`src/rtl/sonar_seq_pkg.sv`:
```
// Shared state encoding and default geometry for the sonar sample sequencer.
package sonar_seq_pkg;

  localparam int unsigned NUM_CH_DEF = 4;
  localparam int unsigned CH_W_DEF   = 2;
  localparam int unsigned DIV_W_DEF  = 8;
  localparam int unsigned CNT_W_DEF  = 16;

  typedef enum logic [2:0] {
    IDLE     = 3'd0,
    ARM      = 3'd1,
    RUN      = 3'd2,
    WAIT_ADC = 3'd3,
    FINISH   = 3'd4
  } seq_state_e;

endpackage

```
`src/rtl/sonar_sample_sequencer_if.sv`:
```
// Host/ADC-side bundle of the sonar sample sequencer.
// SONAR_SEQ_OVERRUN_EN adds the sticky overrun flag.
interface sonar_sample_sequencer_if
  import sonar_seq_pkg::*;
#(
  parameter int unsigned CH_W  = CH_W_DEF,
  parameter int unsigned DIV_W = DIV_W_DEF,
  parameter int unsigned CNT_W = CNT_W_DEF
);
  logic             start;
  logic             abort;
  logic [DIV_W-1:0] div_value;
  logic [CNT_W-1:0] num_samples;
  logic             adc_ready;
  logic             tff_enable;
  logic             tff_d;
  logic [CH_W-1:0]  ch_sel;
  logic             sample_stb;
  logic             busy;
  logic             done;
  logic [CNT_W-1:0] sample_cnt;
`ifdef SONAR_SEQ_OVERRUN_EN
  logic             overrun;

  modport master (output start, abort, div_value, num_samples, adc_ready,
                  input  tff_enable, tff_d, ch_sel, sample_stb, busy, done, sample_cnt, overrun);
  modport slave  (input  start, abort, div_value, num_samples, adc_ready,
                  output tff_enable, tff_d, ch_sel, sample_stb, busy, done, sample_cnt, overrun);
`else
  modport master (output start, abort, div_value, num_samples, adc_ready,
                  input  tff_enable, tff_d, ch_sel, sample_stb, busy, done, sample_cnt);
  modport slave  (input  start, abort, div_value, num_samples, adc_ready,
                  output tff_enable, tff_d, ch_sel, sample_stb, busy, done, sample_cnt);
`endif
endinterface

```
`src/rtl/sonar_tick_gen.sv`:
```
// Programmable divider: one registered tick every div_lat+1 cycles while run is high.
module sonar_tick_gen #(
  parameter int unsigned DIV_W = 8
) (
  input  logic             clk,
  input  logic             resetn,
  input  logic             run,
  input  logic [DIV_W-1:0] div_lat,
  output logic             tick
);

  logic [DIV_W-1:0] cnt;

  always_ff @(posedge clk or negedge resetn) begin
    if (!resetn) begin
      cnt  <= '0;
      tick <= 1'b0;
    end else if (!run) begin
      cnt  <= '0;
      tick <= 1'b0;
    end else if (cnt == div_lat) begin
      cnt  <= '0;
      tick <= 1'b1;
    end else begin
      cnt  <= cnt + DIV_W'(1);
      tick <= 1'b0;
    end
  end

endmodule

```
`src/rtl/sonar_sample_sequencer.sv`:
```
// Acquisition-frame sequencer: TFF toggle pulses plus round-robin ADC strobes.
// SONAR_SEQ_OVERRUN_EN enables the sticky overrun output.
module sonar_sample_sequencer
  import sonar_seq_pkg::*;
#(
  parameter int unsigned NUM_CH = NUM_CH_DEF,
  parameter int unsigned CH_W   = CH_W_DEF,
  parameter int unsigned DIV_W  = DIV_W_DEF,
  parameter int unsigned CNT_W  = CNT_W_DEF
) (
  input logic                      clk,
  input logic                      resetn,
  sonar_sample_sequencer_if.slave  bus
);

  seq_state_e       state, state_n;
  logic [DIV_W-1:0] div_lat, div_lat_n;
  logic [CNT_W-1:0] num_lat, num_lat_n, cnt_q, cnt_n;
  logic [CH_W-1:0]  ch_idx, ch_idx_n, ch_q, ch_q_n;
  logic             tff_q, tff_n, stb_q, stb_n, busy_q, done_q, done_n;
  logic             tick, run_c, issue_c;
  logic [CNT_W-1:0] cnt_inc_c;
  logic [CH_W-1:0]  ch_inc_c;
`ifdef SONAR_SEQ_OVERRUN_EN
  logic             ovr_q, ovr_n;
`endif

  assign run_c     = (state == RUN) || (state == WAIT_ADC);
  assign cnt_inc_c = cnt_q + CNT_W'(1);
  assign ch_inc_c  = (ch_idx == CH_W'(NUM_CH - 1)) ? '0 : ch_idx + CH_W'(1);

  sonar_tick_gen #(.DIV_W(DIV_W)) u_tick (
    .clk     (clk),
    .resetn  (resetn),
    .run     (run_c),
    .div_lat (div_lat),
    .tick    (tick)
  );

  // Next-state and next-output decode; abort pre-empts any same-cycle tick or strobe.
  always_comb begin
    state_n   = state;
    div_lat_n = div_lat;
    num_lat_n = num_lat;
    cnt_n     = cnt_q;
    ch_idx_n  = ch_idx;
    ch_q_n    = ch_q;
    tff_n     = 1'b0;
    stb_n     = 1'b0;
    done_n    = 1'b0;
    issue_c   = 1'b0;
`ifdef SONAR_SEQ_OVERRUN_EN
    ovr_n     = ovr_q;
`endif
    case (state)
      IDLE: begin
        if (bus.start) begin
          div_lat_n = bus.div_value;
          num_lat_n = bus.num_samples;
          cnt_n     = '0;
          ch_idx_n  = '0;
          ch_q_n    = '0;
`ifdef SONAR_SEQ_OVERRUN_EN
          ovr_n     = 1'b0;
`endif
          state_n   = ARM;
        end
      end
      ARM: begin
        if (bus.abort || (num_lat == '0)) state_n = FINISH;
        else                              state_n = RUN;
      end
      RUN: begin
        if (bus.abort) begin
          state_n = FINISH;
        end else if (tick) begin
          tff_n = 1'b1;
          if (bus.adc_ready) issue_c = 1'b1;
          else               state_n = WAIT_ADC;
        end
      end
      WAIT_ADC: begin
        if (bus.abort) begin
          state_n = FINISH;
        end else begin
          if (tick) begin
            tff_n = 1'b1;
`ifdef SONAR_SEQ_OVERRUN_EN
            ovr_n = 1'b1;
`endif
          end
          if (bus.adc_ready) issue_c = 1'b1;
        end
      end
      FINISH: begin
        state_n = IDLE;
        done_n  = 1'b1;
      end
      default: state_n = IDLE;
    endcase
    // ch_sel shows the channel being strobed; ch_idx already points at the next one.
    if (issue_c) begin
      stb_n    = 1'b1;
      cnt_n    = cnt_inc_c;
      ch_q_n   = ch_idx;
      ch_idx_n = ch_inc_c;
      state_n  = (cnt_inc_c == num_lat) ? FINISH : RUN;
    end
  end

  always_ff @(posedge clk or negedge resetn) begin
    if (!resetn) begin
      state   <= IDLE;
      div_lat <= '0;
      num_lat <= '0;
      cnt_q   <= '0;
      ch_idx  <= '0;
      ch_q    <= '0;
      tff_q   <= 1'b0;
      stb_q   <= 1'b0;
      busy_q  <= 1'b0;
      done_q  <= 1'b0;
`ifdef SONAR_SEQ_OVERRUN_EN
      ovr_q   <= 1'b0;
`endif
    end else begin
      state   <= state_n;
      div_lat <= div_lat_n;
      num_lat <= num_lat_n;
      cnt_q   <= cnt_n;
      ch_idx  <= ch_idx_n;
      ch_q    <= ch_q_n;
      tff_q   <= tff_n;
      stb_q   <= stb_n;
      busy_q  <= (state_n != IDLE);
      done_q  <= done_n;
`ifdef SONAR_SEQ_OVERRUN_EN
      ovr_q   <= ovr_n;
`endif
    end
  end

  assign bus.tff_enable = tff_q;
  assign bus.tff_d      = tff_q;
  assign bus.sample_stb = stb_q;
  assign bus.ch_sel     = ch_q;
  assign bus.sample_cnt = cnt_q;
  assign bus.busy       = busy_q;
  assign bus.done       = done_q;
`ifdef SONAR_SEQ_OVERRUN_EN
  assign bus.overrun    = ovr_q;
`endif

endmodule

```
`src/flat_wrapper.sv`:
```
// flat-port wrapper written by rule: the top's interface ports become plain ports
module sonar_sample_sequencer_flat import sonar_seq_pkg::*;
#(
  parameter int unsigned NUM_CH = NUM_CH_DEF,
  parameter int unsigned CH_W   = CH_W_DEF,
  parameter int unsigned DIV_W  = DIV_W_DEF,
  parameter int unsigned CNT_W  = CNT_W_DEF
)
  (clk, resetn, bus_start, bus_abort, bus_div_value, bus_num_samples, bus_adc_ready, bus_tff_enable, bus_tff_d, bus_ch_sel, bus_sample_stb, bus_busy, bus_done, bus_sample_cnt);
  sonar_sample_sequencer_if #(.CH_W(CH_W), .DIV_W(DIV_W), .CNT_W(CNT_W)) bus_i ();
  input logic clk;
  input logic resetn;
  input wire logic [$bits(bus_i.start)-1:0] bus_start;
  input wire logic [$bits(bus_i.abort)-1:0] bus_abort;
  input wire logic [$bits(bus_i.div_value)-1:0] bus_div_value;
  input wire logic [$bits(bus_i.num_samples)-1:0] bus_num_samples;
  input wire logic [$bits(bus_i.adc_ready)-1:0] bus_adc_ready;
  output wire logic [$bits(bus_i.tff_enable)-1:0] bus_tff_enable;
  output wire logic [$bits(bus_i.tff_d)-1:0] bus_tff_d;
  output wire logic [$bits(bus_i.ch_sel)-1:0] bus_ch_sel;
  output wire logic [$bits(bus_i.sample_stb)-1:0] bus_sample_stb;
  output wire logic [$bits(bus_i.busy)-1:0] bus_busy;
  output wire logic [$bits(bus_i.done)-1:0] bus_done;
  output wire logic [$bits(bus_i.sample_cnt)-1:0] bus_sample_cnt;
  assign bus_i.start = bus_start;
  assign bus_i.abort = bus_abort;
  assign bus_i.div_value = bus_div_value;
  assign bus_i.num_samples = bus_num_samples;
  assign bus_i.adc_ready = bus_adc_ready;
  assign bus_tff_enable = bus_i.tff_enable;
  assign bus_tff_d = bus_i.tff_d;
  assign bus_ch_sel = bus_i.ch_sel;
  assign bus_sample_stb = bus_i.sample_stb;
  assign bus_busy = bus_i.busy;
  assign bus_done = bus_i.done;
  assign bus_sample_cnt = bus_i.sample_cnt;
  sonar_sample_sequencer #(.NUM_CH(NUM_CH), .CH_W(CH_W), .DIV_W(DIV_W), .CNT_W(CNT_W)) u_core (.clk(clk), .resetn(resetn), .bus(bus_i));
endmodule
```
`config.mk`:
```
export PLATFORM = asap7
export DESIGN_NAME = sonar_sample_sequencer_flat
export DESIGN_NICKNAME = d
export VERILOG_FILES = /design/src/rtl/sonar_seq_pkg.sv /design/src/rtl/sonar_sample_sequencer_if.sv /design/src/rtl/sonar_tick_gen.sv /design/src/rtl/sonar_sample_sequencer.sv /design/src/flat_wrapper.sv
export SDC_FILE = /design/constraint.sdc
export NUM_CORES = 1
export LEC_CHECK = 0
export BUFFER_PORTS_ARGS = -buffer_cell BUFx2_ASAP7_75t_R
export CAP_MARGIN = 20
export CORE_MARGIN = 2
export CORE_UTILIZATION = 63
export CORNER = BC
export DETAILED_ROUTE_END_ITERATION = 16
export MAX_ROUTING_LAYER = M5
export PLACE_DENSITY = 0.87
export SLEW_MARGIN = 20
export SYNTH_ARGS = -nofsm -noshare
export SYNTH_HDL_FRONTEND = slang
export SYNTH_SLANG_ARGS = --single-unit
```
`constraint.sdc`:
```
# times in ps, capacitances in fF
create_clock -name clk -period 350 [get_ports clk]
set_input_delay 70 -clock clk [delete_from_list [all_inputs] [get_ports clk]]
set_output_delay 70 -clock clk [all_outputs]
set_load 3 [all_outputs]
```
---- After elaboration in Yosys (flattened, before gate mapping) ----
Index checks and enable logic that the tools add are counted.
word-level totals
  word-level logic and storage cells ...... 63
  register bits after elaboration ......... 60
  output and inout port bits .............. 23
cells by class
  reductions and logical operators ........ 10
  equal/unequal tests ..................... 7
  mux-type cells .......................... 31
  $add $sub $neg .......................... 3
operator list
  cell                     number
  $mux W16                 3
  $mux W3                  8
  $add A16 B1 Y16 const B  1
  $eq A16 B16 Y1           1
  $logic_not A16 Y1        1
  $mux W8                  2
  $pmux W3 S4              1
  $mux W1                  11
  $mux W2                  5
  $add A8 B1 Y8 const B    1
  $eq A8 B8 Y1             1
  $eq A3 B2 Y1 const B     2
  $reduce_and A2 Y1        2
  $reduce_bool A2 Y1       2
  $eq A3 B1 Y1 const B     1
  $eq A3 B3 Y1 const B     1
  $logic_not A3 Y1         1
  $reduce_bool A3 Y1       1
  $add A2 B1 Y2 const B    1
  $eq A2 B2 Y1 const B     1
  $logic_or A1 B1 Y1       2
  $pmux W1 S2              1
  $reduce_or A2 Y1         1

---- Longest topological paths before layout ----
Gate-level depths: netlist (run 1).
  depth after elaboration ................. 6
  depth in mapped cells ................... 9
  gate-level depth less buffers ........... 7

---- Modules after synthesis ----
A second synthesis (run 1) with hierarchy kept.
unflattened totals
  cell total of the unflattened synthesis .. 344
  area, all modules ....................... 51.482 um^2
by module, submodules not included
  module                  area an instance (um^2)  sequential area each (um^2)  times used  cells each
  sonar_sample_sequencer  43.303                   19.333                       1           297
  sonar_tick_gen          8.179                    3.412                        1           47

---- Worst setup path before layout (run 1) ----
OpenSTA, ideal clock, no wires.
  kind .................................... register to register
  start point ............................. reg u_core.cnt_q[6] (netlist: u_core.bus.sample_cnt[6])
  end point ............................... reg u_core.state[1]
  setup slack ............................. 100.9 ps
  cell stages (with the launch flop) ...... 10
  period minus slack after synthesis ...... 249.1 ps
  library setup time ...................... 14.7 ps
  required time ........................... 335.3 ps
  path buffers ............................ 3
  arrival time ............................ 234.3 ps
  cells stage by stage .................... DFFASRHQNx1 > BUFx6f > OR4x1 > BUFx6f > OR4x1 > BUFx6f > OR4x1 > NAND3x1 > AO211x2 > OA31x2
on the way
  longest elaborated chain between the ends .. 4
ends and longest elaborated chain
  item                    RTL line                       text
  from (decl)             sonar_sample_sequencer.sv:18   logic [CNT_W-1:0] num_lat, num_lat_n, cnt_q, cnt_n;
  from (signal assigned)  sonar_sample_sequencer.sv:130  cnt_q <= cnt_n;
  $add A16 B1 Y16         sonar_sample_sequencer.sv:29   assign cnt_inc_c = cnt_q + CNT_W'(1);
  $eq A16 B16 Y1          sonar_sample_sequencer.sv:107  state_n = (cnt_inc_c == num_lat) ? FINISH : RUN;
  $mux W3                 sonar_sample_sequencer.sv:107
  $mux W3                 sonar_sample_sequencer.sv:102  if (issue_c) begin
  via u_core.state_n[1]   sonar_sample_sequencer.sv:16   seq_state_e state, state_n;
  to (signal assigned)    sonar_sample_sequencer.sv:127  state <= state_n;
  to (decl)               sonar_sample_sequencer.sv:16
The timed path passes the listed nets, and every way through them passes these cells.
A chain may end at the register's enable or synchronous reset.

---- Final worst setup path (run 1) ----
Same ends and word-level chain as after synthesis.

==> run_results.csv, run 1 <==
group,metric,value,unit
yosys,yosysWarnings,1,
placement,port_buffers,51,
yosys,ys_seq_elements,60,
critical_path,critPathMaxStageDelay,70,ps
critical_path,crit_arrival,316,ps
floorplan,die_x,13.25,microns
finish,area_growth,14.81,%
timing,max_freq,3.544,GHz
timing,slew_headroom,0.3492,
critical_path,path_common_cell,"OR4x1",
timing,setup_viol,0,
timing,fin_crit,282.2,ps
yosys,synthFlopType,"DFFASRHQNx1",
clock_network,clockBufferDepth,2,
critical_path,critPathLaunchType,"flop",
pwr,peakVddDrop,5.307,mV
global_route,grt_use_total,0.1013,
route,ant_nets,0,
placement,place_hpwl,844,microns
yosys,synth_cells,379,
route,drcViolationCount,0,
yosys,synth_area,53.86,sq um
yosys,synthArstFlopShare,1.000,
route,first_pass_iters,4,
finish,drive_above_1_share,0.3183,
pwr,powerDensity,17220,mW/mm^2
placement,dp_cells,537,
clock_network,numCtsBuffers,9,
yosys,synth_area_per_cell,0.1421,sq um
timing,fin_crit_sh,0.8063,
route,viasPerCell,7.096,
critical_path,crit_family,"simple AND/OR/NAND/NOR gates",
clock_network,ctsResizeCount,0,
route,wl_per_cell,2.018,microns
clock_network,cts_root_buf,"BUFx2",
run,cap_violations,0,
route,wl,1116,microns
clock_network,path_clk_slew,26,ps
clock_network,h-tree-depth,3,
finish,nFillCells,433,
worst_hold_path,hold_class,"in -> reg",
floorplan,initial_utilization,0.6585,
yosys,synth_cell_types,37,
critical_path,cp_num_buf_inv,0,
floorplan,die_area,175.5,sq um
timing,worst_clock_skew,4.307,ps
yosys,yosysTopAreaCellShare,0.4223,
finish,num-nets-final,511,
floorplan,rows,33,
placement,place_area,60.45,sq um
yosys,synth_area_leaders,"DFFASRHQNx1 (42%), AO21x1 (6.8%), XNOR2x2 (5.1%)",
clock_network,clk_latency,47,ps
global_route,grt_pass1_wl,1810,microns
critical_path,endpoint_kind,"flop",
timing,rsz0062_at_grt,"false",
clock_network,cts_tree,"built",
critical_path,worstPathCellList,"OR4x1 -> OR4x1 -> OR4x1 -> NAND3x1 -> AO211x2 -> OA31x2",
critical_path,critPathKind,"reg -> reg",
floorplan,core_area,81.79,sq um
critical_path,cp.required,384,ps
critical_path,slowest_stage,"DFFASRHQNx1",
floorplan,die_y,13.25,microns
timing,maxSlewViolCount,0,
critical_path,path_max_fanout,9,
route,drtIter0Drc,203,
pwr,p_leak,30.09,nW
timing,tns,0,ps
clock_network,cts_setup_buffers,0,
clock_network,cts_num_sinks,60,
placement,place_congestion,0.6303,
route,vias,3924,
global_route,grt.overflow.total,0,
global_route,grt_max_degree,61,
finish,final_cells,553,
timing,holdWs,32.84,ps
outcome,outcome,"completed",
finish,final_area,61.83,sq um
finish,antenna_cells,0,
yosys,ys_seq_area_frac,0.4223,
timing,worst_pin_slew,208.3,ps
global_route,first_global_vias,3720,
floorplan,ios,52,
critical_path,ff2ff_setup_slack,68,ps
timing,finalHoldViolations,0,
clock_network,ctsHoldBuffers,0,
yosys,synth_top_area_cell,"DFFASRHQNx1",
yosys,synthTopCellsByCount,"DFFASRHQNx1 (60), AO21x1 (42), INVx1 (41)",
yosys,synthMostInstantiatedCell,"DFFASRHQNx1",
==> layout by cell type (no fill, tap or decap), types with 2 or more instances in the layout <==
master       synthesis  routed
OR3x1               16      16
OAI21x1             14      14
INVx4                0       2
INVx1               41      41
XOR2x2               4       4
OR3x4                3       3
OR2x2               10      10
AO221x1              2       2
OR4x1                7       7
OA31x2               3       3
AND5x1               3       3
AO21x1              42      42
NOR3x1               3       3
NAND2x1             16      16
OR4x2                2       2
BUFx3                2       5
OA21x2              12      12
INVx3                0       2
DFFASRHQNx1         60      60
AND2x2              22      22
AOI21x1              6       6
TIEHIx1              1      60
OA211x2              4       4
OR5x1                2       2
BUFx2               16      61
AND3x1              16      16
AO32x1               5       5
NOR2x1              23      23
AO31x2               2       2
AOI211x1             3       3
XNOR2x2             17      17
AND4x1              10      10
==> state kept, by name (all words and copies together) (netlist names) <==
register / flops
u_core.bus.done: 1
u_core.bus.ch_sel: 2
u_core.div_lat: 8
u_core.bus.sample_cnt: 16
u_core.bus.busy: 1
u_core.ch_idx: 2
u_core.u_tick.cnt: 8
u_core.bus.tff_d: 1
u_core.state: 3
u_core.bus.sample_stb: 1
u_core.u_tick.tick: 1
u_core.num_lat: 16
==> where the power goes <==
group | switching (mW) | total (mW) | internal (mW)
logic | 0.240 | 0.501 | 0.261
registers | 0.0895 | 0.394 | 0.304
clock network | 0.104 | 0.171 | 0.0660
==> metrics by stage <==
stage | power [mW] | setup slack, ps | utilization
after floorplan | 0.8268 | 100.9 | -
after global placement | 0.8855 | 78.29 | 0.7390
after detailed placement | 0.8945 | 74.88 | 0.7390
after CTS | 1.061 | 70.33 | 0.7560
after global routing | 1.099 | 63.86 | 0.7560
final | 1.065 | 67.80 | 0.7560
==> logic make-up after synthesis <==
family	count (synthesis)	share of synthesized area
AOI/OAI and AO/OA	97	0.2036
xor gates and xnor gates	21	0.06253
adders and majority gates	1	0.002436
buffers and inverters	65	0.07445
DFF	60	0.4223
other	1	0.0008121
and+or+nand+nor	134	0.2339
==> per-layer routing <==
metal,GRT usage,share of wire,routed length (microns)
M7,-,0,0
M5,0.02850,0.042,47
M4,0.02383,0.12,132
M6,-,0,0
M3,0.1550,0.49,549
M2,0.1721,0.35,386
==> final timing paths <==
path	startpoint	endpoint	cells after the start
min in group asynchronous	resetn	u_core.div_lat[1]	1
worst max-delay path	u_core.bus.sample_cnt[6]	u_core.state[1]	6
worst min-delay path	bus_num_samples[11]	u_core.num_lat[11]	2
worst min register to register	u_core.u_tick.tick	u_core.bus.tff_d	1
max in group asynchronous	resetn	u_core.bus.sample_cnt[6]	1
worst max register to register	u_core.bus.sample_cnt[6]	u_core.state[1]	6
==> final cells by class <==
cell class | count | area, sq um | area share
clock inverter | 5 | 0.4228 | 0.006838
clock buffer | 11 | 0.9623 | 0.01556
timing repair buffer | 57 | 4.301 | 0.06956
sequential | 60 | 22.74 | 0.3678
inverter | 41 | 1.793 | 0.02900
tie | 60 | 2.624 | 0.04244
multi-input combinational | 253 | 27.06 | 0.4376
tap | 66 | 1.925 | 0.03112
Note: power is estimated with default switching activity, not from simulation.
==> inputs of run 2 (changes only) <==
ABC_AREA = 1   (was default)
CORE_UTILIZATION = 59   (was 63)
PLACE_DENSITY = 0.83   (was 0.87)
clock period = 290 ps   (was 350 ps; I/O delays follow)
==> run 2 against run 1 <==
  * Die area rose by 1.8%
  * Sequential cell count did not move
  * Critical path depth rose by 4
  * Non-clock buffer count fell by 4
  * Maximum frequency rose by 10%
  * Synthesized area fell by 3.9%
  * Largest cell class unchanged
  * Clock power rose by 38%
  * Clock skew fell by 0.70 ps
  * Power rose by 12%
  * Sequential share of layout area rose by 0.53 points
  * Synthesized cell count fell by 1.6%
  * Core utilization fell by 4.1 points
==> run_results.csv, run 2 <==
group,metric,value,unit
critical_path,endpoint_kind,"flop",
yosys,synth_top_area_cell,"DFFASRHQNx1",
route,vias,3444,
critical_path,path_common_cell,"NOR2x2",
route,viasPerCell,6.183,
floorplan,die_area,178.6,sq um
clock_network,h-tree-depth,3,
timing,holdWs,22.46,ps
placement,place_area,59.36,sq um
worst_hold_path,hold_class,"in -> reg",
global_route,m4_usage,0.02615,
yosys,synth_cell_types,27,
route,dr_wl_m4,98,microns
timing,fin_crit,256.4,ps
route,drcViolationCount,0,
clock_network,cts_tree,"built",
floorplan,rows,34,
global_route,first_global_vias,3274,
clock_network,clockBufferDepth,2,
critical_path,cp.required,321,ps
global_route,grt.overflow.total,0,
clock_network,cts_root_buf,"BUFx2",
finish,seq_area,22.74,sq um
timing,tns,0,ps
clock_network,numCtsBuffers,9,
route,wl,951,microns
finish,area_growth,17.81,%
yosys,synthTopCellsByCount,"INVx1 (62), DFFASRHQNx1 (60), NOR2x1 (57)",
outcome,outcome,"completed",
global_route,grt_max_degree,61,
floorplan,ios,52,
floorplan,initial_utilization,0.6069,
critical_path,crit_arrival,287,ps
clock_network,path_clk_slew,24,ps
placement,pre_cts_ws,39.30,ps
clock_network,clk_latency,45,ps
finish,final_area,60.96,sq um
floorplan,die_y,13.36,microns
clock_network,cts_num_sinks,60,
timing,setup_viol,0,
yosys,synth_cells,373,
pwr,switchingPower,0.4704,mW
finish,mostFrequentLayoutCells,"INVx1 (62), BUFx2 (61), DFFASRHQNx1 (60), TIEHIx1 (60), NOR2x1 (57)",
yosys,synth_area_per_cell,0.1387,sq um
floorplan,die_x,13.36,microns
finish,num-nets-final,514,
pwr,peakVddDrop,8.473,mV
yosys,synth_area,51.74,sq um
placement,port_buffers,51,
pwr,p_leak,29.27,nW
yosys,synthArstFlopShare,1.000,
finish,layout_commonest_cell,"INVx1",
global_route,grt_pass1_wl,1566,microns
critical_path,critPathMaxStageDelay,62,ps
route,first_pass_iters,3,
clock_network,cts_setup_buffers,0,
critical_path,worstPathCellList,"NOR2x2 -> NAND2x2 -> NOR2x2 -> AOI21x1 -> NOR2x1 -> XOR2x2 -> NOR2x2 -> NAND3x1 -> OAI21x1 -> NAND3x1",
pwr,power.share.clock,0.198,
pwr,combPwrFrac,0.425,
pwr,swShare,0.3952,
route,ant_nets,0,
finish,antenna_cells,0,
timing,maxSlewViolCount,0,
route,wl_per_cell,1.707,microns
floorplan,core_area,85.26,sq um
yosys,synth_area_leaders,"DFFASRHQNx1 (44%), NOR2x1 (9.6%), AO21x1 (5.9%)",
pwr,internal_power,0.7198,mW
route,wl_m2,339,microns
pwr,powerDensity,19520,mW/mm^2
finish,nFillCells,449,
yosys,ys_seq_elements,60,
global_route,grt_use_total,0.08857,
run,cap_violations,0,
finish,final_util,0.7149,
critical_path,critPathKind,"reg -> reg",
yosys,yosysTopAreaCellShare,0.4396,
yosys,yosysWarnings,1,
pwr,seqPwrFrac,0.377,
timing,slew_headroom,0.3399,
timing,rsz0062_at_grt,"false",
critical_path,slowest_stage,"DFFASRHQNx1",
yosys,ys_seq_area_frac,0.4396,
timing,max_freq,3.900,GHz
placement,place_hpwl,744.9,microns
yosys,synthFlopType,"DFFASRHQNx1",
global_route,grt_use_m2,0.1389,
global_route,top_usage_layer,"M2",
placement,place_congestion,0.6357,
critical_path,critPathLaunchType,"flop",
clock_network,ctsHoldBuffers,0,
finish,multi_input_area,25.17,sq um
timing,worst_pin_slew,211.2,ps
global_route,use_m3,0.1383,
critical_path,path_max_fanout,7,
timing,worst_clock_skew,3.611,ps
route,drtIter0Drc,84,
route,m3_length,472,microns
timing,setup_ws,33.62,ps
finish,drive_above_1_share,0.2372,
timing,fin_crit_sh,0.8841,
timing,finalHoldViolations,0,
yosys,synthMostInstantiatedCell,"INVx1",
clock_network,ctsResizeCount,0,
-- run 2: cell types whose count changed after synthesis, sizes merged, moves of 6 or more --
cell,change
NOR2,+38
OR3,-19
INV,+25
AND2,-10
XOR2,+13
AO21,-7
OA21,-11
OR4,-7
AO32,+11
OR2,-10
NAND2,+15
AND4,-6
BUF,-13
-- run 2: worst paths after layout --
check / to / slack [ps] / cells after the start / from
worst max-delay path: u_core.bus.busy / 34 / 10 / u_core.bus.sample_cnt[0]
worst min-delay path: u_core.num_lat[15] / 22 / 2 / bus_num_samples[15]
worst max register to register: u_core.bus.busy / 34 / 10 / u_core.bus.sample_cnt[0]
worst min register to register: u_core.bus.ch_sel[1] / 46 / 2 / u_core.bus.ch_sel[1]
max in group asynchronous: u_core.bus.sample_cnt[7] / 194 / 1 / resetn
min in group asynchronous: u_core.div_lat[0] / 44 / 1 / resetn
-- run 2: metal layers --
layer  share of wire  vias up
M1                 -     1337
M2              0.36     1883
M5             0.044        0
M3              0.50      184
M6                 0        0
M4              0.10       40
M7                 0        -
-- run 2: cells by family (layout without fill, tap and decap cells) --
family,Yosys count,count (layout),share of synthesized area
AOI/OAI and AO/OA,71,71,0.1406
xor gates and xnor gates,29,29,0.09186
buffers and inverters,77,134,0.07326
DFF,60,60,0.4396
other,1,60,0.0008453
and+or+nand+nor,135,135,0.2539
-- run 2: final cells by class --
class,count,share of cell area
Multi-Input combinational cell,235,0.4128
Sequential cell,60,0.3731
Tie cell,60,0.04305
Timing Repair Buffer,53,0.06386
Clock buffer,13,0.02344
Clock inverter,2,0.002870
Inverter,66,0.04831
Tap cell,68,0.03253
-- run 2: metrics by stage --
step | std cells | power [mW]
after floorplan | 432 | 0.9040
after global placement | 542 | 0.9529
after detailed placement | 542 | 0.9602
after CTS | 557 | 1.192
after global routing | 557 | 1.239
final | 557 | 1.190
-- run 2: worst max-delay path: cells and delay by family, from the launching register on --
kind	cells	cell delay [ps]
DFF	1	62
and+or+nand+nor	7	125
AOI/OAI and AO/OA	2	25
xor gates and xnor gates	1	28
-- run 2: power by group through the flow --
stage | logic [mW] | clock network (mW) | registers, mW
floorplan | 0.461 | 0 | 0.443
global placement | 0.498 | 0 | 0.455
detailed placement | 0.504 | 0 | 0.456
CTS | 0.506 | 0.238 | 0.449
global route | 0.535 | 0.249 | 0.455
finish | 0.506 | 0.236 | 0.448
